===== src/rtl/pent_pkg.sv =====
// Shared constants for Pentagon-style memory paging port blocks.
package pent_pkg;

    localparam int unsigned PAGE_BITS_MAX = 6;

    // Port decode: hit when (A & MASK) == VAL
    localparam logic [15:0] PORT_7FFD_MASK = 16'h8002;
    localparam logic [15:0] PORT_7FFD_VAL  = 16'h0000;
    localparam logic [15:0] PORT_EFF7_MASK = 16'hF008;
    localparam logic [15:0] PORT_EFF7_VAL  = 16'hE000;

    // Fixed RAM pages mapped into the 4000 and 8000 windows
    localparam logic [PAGE_BITS_MAX-1:0] PG_SCREEN0 = 6'd5;
    localparam logic [PAGE_BITS_MAX-1:0] PG_SCREEN1 = 6'd7;
    localparam logic [PAGE_BITS_MAX-1:0] PG_BANK2   = 6'd2;

    // Bit positions inside the 7FFD byte
    localparam int unsigned P_SCR_BIT  = 3;
    localparam int unsigned P_ROM_BIT  = 4;
    localparam int unsigned P_LOCK_BIT = 5;

    // Bit positions inside the EFF7 byte
    localparam int unsigned E_MODE_BIT = 2;
    localparam int unsigned E_RAM0_BIT = 3;

endpackage


===== src/rtl/pent_io_wr_detect.sv =====
// Synchronises Z80 IORQ/WR/M1 and emits a one-clock pulse at the start of an I/O write.
module pent_io_wr_detect (
    input  logic clk,
    input  logic rst_n,
    input  logic iorq_n,
    input  logic wr_n,
    input  logic m1_n,
    output logic start_c
);

    logic [1:0] iorq_sync;
    logic [1:0] wr_sync;
    logic [1:0] m1_sync;
    logic [1:0] primed;
    logic       wr_act;
    logic       wr_act_q;

    // Write active once both strobes are low and this is not an interrupt acknowledge
    assign wr_act  = ~iorq_sync[1] & ~wr_sync[1] & m1_sync[1];
    assign start_c = wr_act & ~wr_act_q;

    // Two-flop synchronisers; edge history held high until the pipeline has refilled
    // after reset so a write already in progress at release is not seen as new.
    always_ff @(posedge clk) begin
        if (!rst_n) begin
            iorq_sync <= 2'b11;
            wr_sync   <= 2'b11;
            m1_sync   <= 2'b11;
            primed    <= 2'b00;
            wr_act_q  <= 1'b1;
        end else begin
            iorq_sync <= {iorq_sync[0], iorq_n};
            wr_sync   <= {wr_sync[0], wr_n};
            m1_sync   <= {m1_sync[0], m1_n};
            primed    <= {primed[0], 1'b1};
            wr_act_q  <= wr_act | ~primed[1];
        end
    end

endmodule


===== src/rtl/pent_pager.sv =====
// 7FFD/EFF7 memory paging registers and upper RAM address generation.
module pent_pager
    import pent_pkg::*;
#(
    parameter int unsigned PAGE_BITS  = 6,
    parameter bit          EFF7_EN    = 1'b1,
    parameter bit          RESET_1024 = 1'b0
) (
    input  logic                 CLK_14MHZ,
    input  logic                 CPU_RESET,
    input  logic [15:0]          A,
    input  logic [7:0]           D,
    input  logic                 CPU_IORQ,
    input  logic                 CPU_WR,
    input  logic                 CPU_M1,
    output logic [PAGE_BITS-1:0] MA_HI,
    output logic                 IS_ROM,
    output logic                 ROM_A14,
    output logic                 SCR_SEL,
    output logic                 LOCKED,
    output logic                 MODE_1024,
    output logic                 WR_STB
);

    logic                     start_c;
    logic                     hit_7ffd;
    logic                     hit_eff7;
    logic [7:0]               p_q;
    logic                     e_mode_q;
    logic                     ram0_q;
    logic                     lock_q;
    logic                     wr_stb_q;
    logic                     ram0;
    logic [PAGE_BITS_MAX-1:0] page_full;
    logic [PAGE_BITS-1:0]     page;

    pent_io_wr_detect u_wr_detect (
        .clk     (CLK_14MHZ),
        .rst_n   (CPU_RESET),
        .iorq_n  (CPU_IORQ),
        .wr_n    (CPU_WR),
        .m1_n    (CPU_M1),
        .start_c (start_c)
    );

    assign hit_7ffd = ((A & PORT_7FFD_MASK) == PORT_7FFD_VAL);
    assign hit_eff7 = EFF7_EN & ((A & PORT_EFF7_MASK) == PORT_EFF7_VAL);

    assign MODE_1024 = EFF7_EN & ~e_mode_q;
    assign ram0      = EFF7_EN & ram0_q;
    assign LOCKED    = lock_q;
    assign ROM_A14   = p_q[P_ROM_BIT];
    assign SCR_SEL   = p_q[P_SCR_BIT];
    assign WR_STB    = wr_stb_q;

    // Port registers: 7FFD honours the lock, EFF7 always writes and entering 1024 mode unlocks
    always_ff @(posedge CLK_14MHZ) begin
        if (!CPU_RESET) begin
            p_q      <= 8'h00;
            e_mode_q <= ~RESET_1024;
            ram0_q   <= 1'b0;
            lock_q   <= 1'b0;
            wr_stb_q <= 1'b0;
        end else begin
            wr_stb_q <= 1'b0;
            if (start_c) begin
                if (hit_7ffd && !lock_q) begin
                    p_q      <= D;
                    wr_stb_q <= 1'b1;
                    if (D[P_LOCK_BIT] && !MODE_1024) begin
                        lock_q <= 1'b1;
                    end
                end else if (hit_eff7) begin
                    e_mode_q <= D[E_MODE_BIT];
                    ram0_q   <= D[E_RAM0_BIT];
                    wr_stb_q <= 1'b1;
                    if (!D[E_MODE_BIT]) begin
                        lock_q <= 1'b0;
                    end
                end
            end
        end
    end

    // Page number: full extended bits in 1024 mode, low three bits otherwise; p itself is kept
    always_comb begin
        page_full = {3'b000, p_q[2:0]};
        if (MODE_1024) begin
            page_full = {p_q[7], p_q[6], p_q[P_LOCK_BIT], p_q[2:0]};
        end
        page = page_full[PAGE_BITS-1:0];
    end

    // CPU address window to RAM page / ROM select
    always_comb begin
        MA_HI  = '0;
        IS_ROM = 1'b0;
        unique case (A[15:14])
            2'b00:   IS_ROM = ~ram0;
            2'b01:   MA_HI  = PAGE_BITS'(PG_SCREEN0);
            2'b10:   MA_HI  = PAGE_BITS'(PG_BANK2);
            default: MA_HI  = page;
        endcase
    end

endmodule


===== config.mk =====
export PLATFORM = ihp-sg13g2
export DESIGN_NAME = pent_pager
export DESIGN_NICKNAME = d
export VERILOG_FILES = /design/src/rtl/pent_pkg.sv /design/src/rtl/pent_io_wr_detect.sv /design/src/rtl/pent_pager.sv
export SDC_FILE = /design/constraint.sdc
export NUM_CORES = 1
export LEC_CHECK = 0
export BUFFER_PORTS_ARGS = -buffer_cell sg13g2_buf_4
export CORE_AREA = 35 35 98 101
export CTS_CLUSTER_SIZE = 8
export DETAILED_ROUTE_END_ITERATION = 10
export DIE_AREA = 0 0 133 136
export PLACE_DENSITY = 0.74
export SYNTH_ARGS = -nofsm -noshare
export SYNTH_HDL_FRONTEND = slang
export SYNTH_SLANG_ARGS = --single-unit

===== constraint.sdc =====
create_clock -name CLK_14MHZ -period 1 [get_ports CLK_14MHZ]
set_input_delay 0.05 -clock CLK_14MHZ [delete_from_list [all_inputs] [get_ports CLK_14MHZ]]
set_output_delay 0.05 -clock CLK_14MHZ [all_outputs]
set_load 0.01 [all_outputs]

==> results of run 1 <==
-- final timing paths --
check	end	slack (ns)	cells after the start
hold / removal	u_wr_detect.iorq_sync[0]	0.01	2
setup / recovery	p_q[5]	0.09	5
setup reg to reg	p_q[5]	0.09	5
hold reg to reg	u_wr_detect.m1_sync[1]	0.27	1
-- cells in the mapped netlist --
cell type / count / share of area, %
a21oi_1: 1 / 0.54
a221oi_1: 1 / 0.86
and2_1: 17 / 9.2
and3_1: 1 / 0.76
buf_1: 2 / 0.86
buf_4: 1 / 0.86
dfrbpq_1: 21 / 61
inv_1: 4 / 1.3
mux2_1: 10 / 11
nand2_1: 2 / 0.86
nand2b_1: 11 / 5.9
nand3_1: 1 / 0.54
nand4_1: 2 / 1.3
nor2_1: 2 / 0.86
nor2b_1: 2 / 1.1
nor3_1: 2 / 1.1
nor3_2: 1 / 0.97
nor4_1: 1 / 0.65
tiehi: 1 / 0.43
-- worst register-to-register path, stage delays in order (launching register included) --
cell,delay [ns]
dfrbpq_1,0.19
nor3_2,0.08
nand4_1,0.15
buf_4,0.14
mux2_1,0.14
and2_1,0.09
-- layout make-up --
type / instances / area, um^2
Fill cell: 200 / 1446
Sequential cell: 21 / 1029
Multi-Input combinational cell: 54 / 598.8
Timing Repair Buffer: 37 / 493.5
Tie cell: 21 / 152.4
Clock buffer: 5 / 45.36
Inverter: 4 / 21.77
Clock inverter: 3 / 16.33
-- stage by stage --
| stage | power, W | utilization [%] | setup slack (ns) | instance area, um^2 | std cells |
|---|---|---|---|---|---|
| CTS | 0.001506 | 61.88 | 0.05232 | 2353 | 145 |
| floorplan | 0.001165 | - | 0.1233 | 1827 | 103 |
| global route | 0.001538 | 61.98 | 0.006356 | 2357 | 145 |
| detailed placement | 0.001226 | 60.26 | 0.07836 | 2292 | 137 |
| global placement | 0.001223 | 60.26 | 0.07523 | 2292 | 137 |
| finish | 0.001498 | 61.98 | 0.08882 | 2357 | 145 |
-- layer usage --
metal / wire length, um / global-route usage (%)
Metal5: 0 / 0
Metal3: 1386 / 4.084
Metal2: 1908 / 6.592
Metal4: 7 / 0
-- registers in the layout (all words and copies together) (netlist names) --
register               count
p_q                        8
u_wr_detect.m1_sync        2
u_wr_detect.iorq_sync      2
WR_STB                     1
u_wr_detect.wr_act_q       1
u_wr_detect.wr_sync        2
ram0                       1
u_wr_detect.primed         2
e_mode_q                   1
LOCKED                     1
-- logic make-up after synthesis --
logic type             synth area share (%)
flip-flops                            61.17
AO/OA/AOI/OAI                         1.402
buffers and inverters                 3.020
multiplexers                          10.79
other                                0.4315
AND/OR/NAND/NOR                       23.19
-- power breakdown --
part	switching, W	internal [W]	total [W]
clock network	0.000183	0.000109	0.000292
registers	0.00000286	0.00111	0.00111
logic	0.0000375	0.0000555	0.0000930
-- repair_timing --
| action | 4_1_cts | 5_1_grt |
|---|---|---|
| setup endpoints to repair | 0 | 10 |
| setup buffers | 0 | 0 |
| resized for setup | 0 | 1 |
==> results.cfg, run 1 <==
[floorplan]
io_pins = 41
start_util_pct = 44.23
die_y_um = 136
die_area_um2 = 18090
row_count = 16
die_x_um = 133
nWellTaps = 0
coreArea_um2 = 3803

[synth]
synth-seq-cells = 21
synth_area_um2 = 1682
syn_avg_cell_area_um2 = 20.26
synth.distinct_cells = 19
synth_cells = 83
seq_area_frac_synth_pct = 61.17
yosys_warnings = 1

[route]
drt_pass1_iterations = 2
vias = 650
viasPerCell = 4.483
ant_nets = 0
drc_errors = 0
wl_um = 3302
routedWlPerCell_um = 22.77
drt-initial-drc-count = 36

[place]
place_hpwl_um = 2800
port_buffers = 30
gp_congestion = 0.5556

[clock_tree]
cts_tree = built
cts_hold_buf = 0
cts_sinks = 21
clk_pin_slew_ns = 0.07
cts_buffers = 5
clk_root_buffer_cell = buf_2
clk_path_buf_depth = 2
cts_htree_levels = 2
insertion_delay_ns = 0.20

[worst_setup_path]
critPathCaptureType = flip-flop
cp_top_family = simple AND/OR/NAND/NOR gates
crit_required_ns = 1.08
cp_slowest_cell = dfrbpq_1
startpoint = LOCKED
cp_slowest_stage_delay_ns = 0.19
cp-start-kind = flip-flop
crit_fanout = 8
critPathArrivalTime_ns = 1.00
worstPathCellList = nor3_2, nand4_1, buf_4, mux2_1, and2_1
critPathBufInv = 1
path_class = reg -> reg
r2r_start = LOCKED

[status]
status = finished clean

[global_route]
grt_usage_pct = 2.596
grt_max_degree = 9
grt_overflow = 0
antenna_found_initial = 0
grt_pass1_wl_um = 4874
grt_pass1_vias = 690

[sta]
hold_viol_final = 0
max_freq_mhz = 1097
holdWs_ns = 0.01008
tns_ns = 0
grt_setup_unrepaired = no
drv_fanout = 0
maxSlewViolCount = 0
fin_crit_sh_pct = 91.12
worst_pin_slew_ns = 0.1336
max_slew_margin_pct = 94.67
fin_skew_ns = 0.005021
min_period_ns = 0.9112
setup_viol_count_final = 0

[final_layout]
diodes = 0
syn_to_final_growth_pct = 40.13
final_cell_mix = 31 x buf_4, 21 x dfrbpq_1, 21 x tiehi
finalNetCount = 173
drive_above_1_share_pct = 26.21
mostFrequentLayoutCell = buf_4

[worst_hold_path]
min-delay-start = CPU_IORQ
min_path_type = in -> reg

[pwr]
irDropWorstVdd_v = 0.004099
powerDensity_nw_per_um2 = 635.4
p_leak_nw = 106.2

[job]
maxCapViolCount = 0
(Power assumes the default switching activity.)
==> run 2: changes to the inputs <==
- PLACE_DENSITY: 0.74 -> 0.71
- SLEW_MARGIN: not set -> 20
==> run 2 against run 1 <==
Wire length is 1.1% lower. Worst setup slack hardly changed. Sequential share of layout area is 0.81 points lower. Clock power is 4% lower. Combinational power is 7.0% higher. Fmax hardly changed. Critical path type unchanged. Highest routed layer unchanged.
==> results.cfg, run 2 (synthesis gave the netlist of run 1 again) <==
[global_route]
grt_overflow = 0
grt_pass1_wl_um = 4910
grt_usage_pct = 2.612
grt_pass1_vias = 731
antenna_found_initial = 0
grt_max_degree = 9

[worst_hold_path]
min_path_type = in -> reg

[worst_setup_path]
path_class = reg -> reg
critPathArrivalTime_ns = 0.99
worstPathCellList = nor3_2, nand4_1, buf_4, mux2_1, and2_1
cp_slowest_stage_delay_ns = 0.20
crit_fanout = 8
cp-start-kind = flip-flop
critPathCaptureType = flip-flop
crit_required_ns = 1.08
cp_slowest_cell = dfrbpq_2

[sta]
grt_setup_unrepaired = no
drv_fanout = 0
fin_skew_ns = 0.004008
min_period_ns = 0.9110
worst_pin_slew_ns = 0.1405
setup_viol_count_final = 0
max_freq_mhz = 1098
hold_viol_final = 0
maxSlewViolCount = 0
setup_ws_ns = 0.08898
holdWs_ns = 0.01439
fin_crit_sh_pct = 91.10
max_slew_margin_pct = 94.40
tns_ns = 0

[floorplan]
die_area_um2 = 18090
nWellTaps = 0
io_pins = 41
die_x_um = 133
die_y_um = 136
row_count = 16
coreArea_um2 = 3803
start_util_pct = 44.23

[pwr]
clockPowerShare_pct = 18.8
combPwrFrac_pct = 6.7
p_leak_nw = 105.3
power.internal_w = 0.001280
p_seq_share_pct = 74.6
p_sw_w = 0.0002141
irDropWorstVdd_v = 0.005816
p_sw_share_pct = 14.32
powerDensity_nw_per_um2 = 621.1

[route]
ant_nets = 0
drt_pass1_iterations = 5
vias = 661
viasPerCell = 4.436
drt-initial-drc-count = 25
dr_wl_metal4_um = 17
metal3_length_um = 1473
metal2_length_um = 1777
drc_errors = 0
wl_um = 3267
routedWlPerCell_um = 21.93

[final_layout]
syn_to_final_growth_pct = 43.04
mostFrequentLayoutCell = buf_4
diodes = 0
finalNetCount = 177
fin_cells = 149
drive_above_1_share_pct = 26.17
final_area_um2 = 2406
final_cell_mix = 31 x buf_4, 21 x tiehi, 20 x dfrbpq_1
largest_reg_flops = 8
largest_register = p_q

[status]
status = finished clean

[clock_tree]
clk_path_buf_depth = 2
cts_htree_levels = 2
clk_pin_slew_ns = 0.06
clk_root_buffer_cell = buf_2
cts_buffers = 5
cts_tree = built
cts_sinks = 21
insertion_delay_ns = 0.19

[place]
place_hpwl_um = 2756
place_ws_ns = 0.01507
place_inst = 138
dpl_cell_area_um2 = 2293
port_buffers = 30
gp_congestion = 0.5469

[job]
maxCapViolCount = 0
[run 2: cell count changes in the layout (fill, tap and decap cells not counted), sizes merged]
cell         change
dlygate4sd3      +2
buf              +2
[run 2: layout make-up]
type / count / area (um^2)
clock buffer: 5 / 45.36
clock inverter: 3 / 16.33
fill: 190 / 1397
inverter: 4 / 21.77
multi-input combinational: 54 / 598.8
sequential: 21 / 1031
tie: 21 / 152.4
timing repair buffer: 41 / 540.7
[run 2: final timing paths]
path,start,endpoint,slack [ns],cells after the start
worst max-delay path,LOCKED,p_q[6],0.09,5
worst min-delay path,CPU_WR,u_wr_detect.wr_sync[0],0.01,2
worst max register to register,LOCKED,p_q[6],0.09,5
worst min register to register,u_wr_detect.primed[0],u_wr_detect.primed[1],0.27,1
[run 2: per-layer routing]
layer | up-vias | track usage [%] | share of wire (%)
Metal1 | 397 | - | -
Metal2 | 261 | 6.491 | 54
Metal3 | 3 | 4.221 | 45
Metal4 | 0 | 0 | 0.52
Metal5 | - | 0 | 0
[run 2: critical path, delay by kind of cell, from the launching register on]
family	cells	cell delay, ns
DFF	1	0.20
muxes	1	0.14
buffers and inverters	1	0.14
and+or+nand+nor	3	0.31
[run 2: through the flow]
step | utilization (%) | power (W)
2_1_floorplan | - | 0.001165
6_report | 63.26 | 0.001494
3_3_place_gp | 60.31 | 0.001224
3_5_place_dp | 60.31 | 0.001226
4_1_cts | 62.50 | 0.001505
5_1_grt | 63.26 | 0.001542
[run 2: what timing repair did]
item / in CTS / in global routing
pin swaps: 0 / 3
setup endpoints to repair: 1 / 9
setup buffers: 0 / 1
cloned: 0 / 0
resized for setup: 1 / 2
hold endpoints to repair: 1 / 1
hold buffers: 1 / 1
[run 2: power by group through the flow]
| stage | combinational [W] | sequential, W | clock [W] |
|---|---|---|---|
| after floorplan | 0.0000334 | 0.00113 | 0 |
| after global placement | 0.0000920 | 0.00113 | 0 |
| after detailed placement | 0.0000938 | 0.00113 | 0 |
| after CTS | 0.0000967 | 0.00111 | 0.000296 |
| after global routing | 0.000110 | 0.00111 | 0.000321 |
| final | 0.0000995 | 0.00111 | 0.000281 |
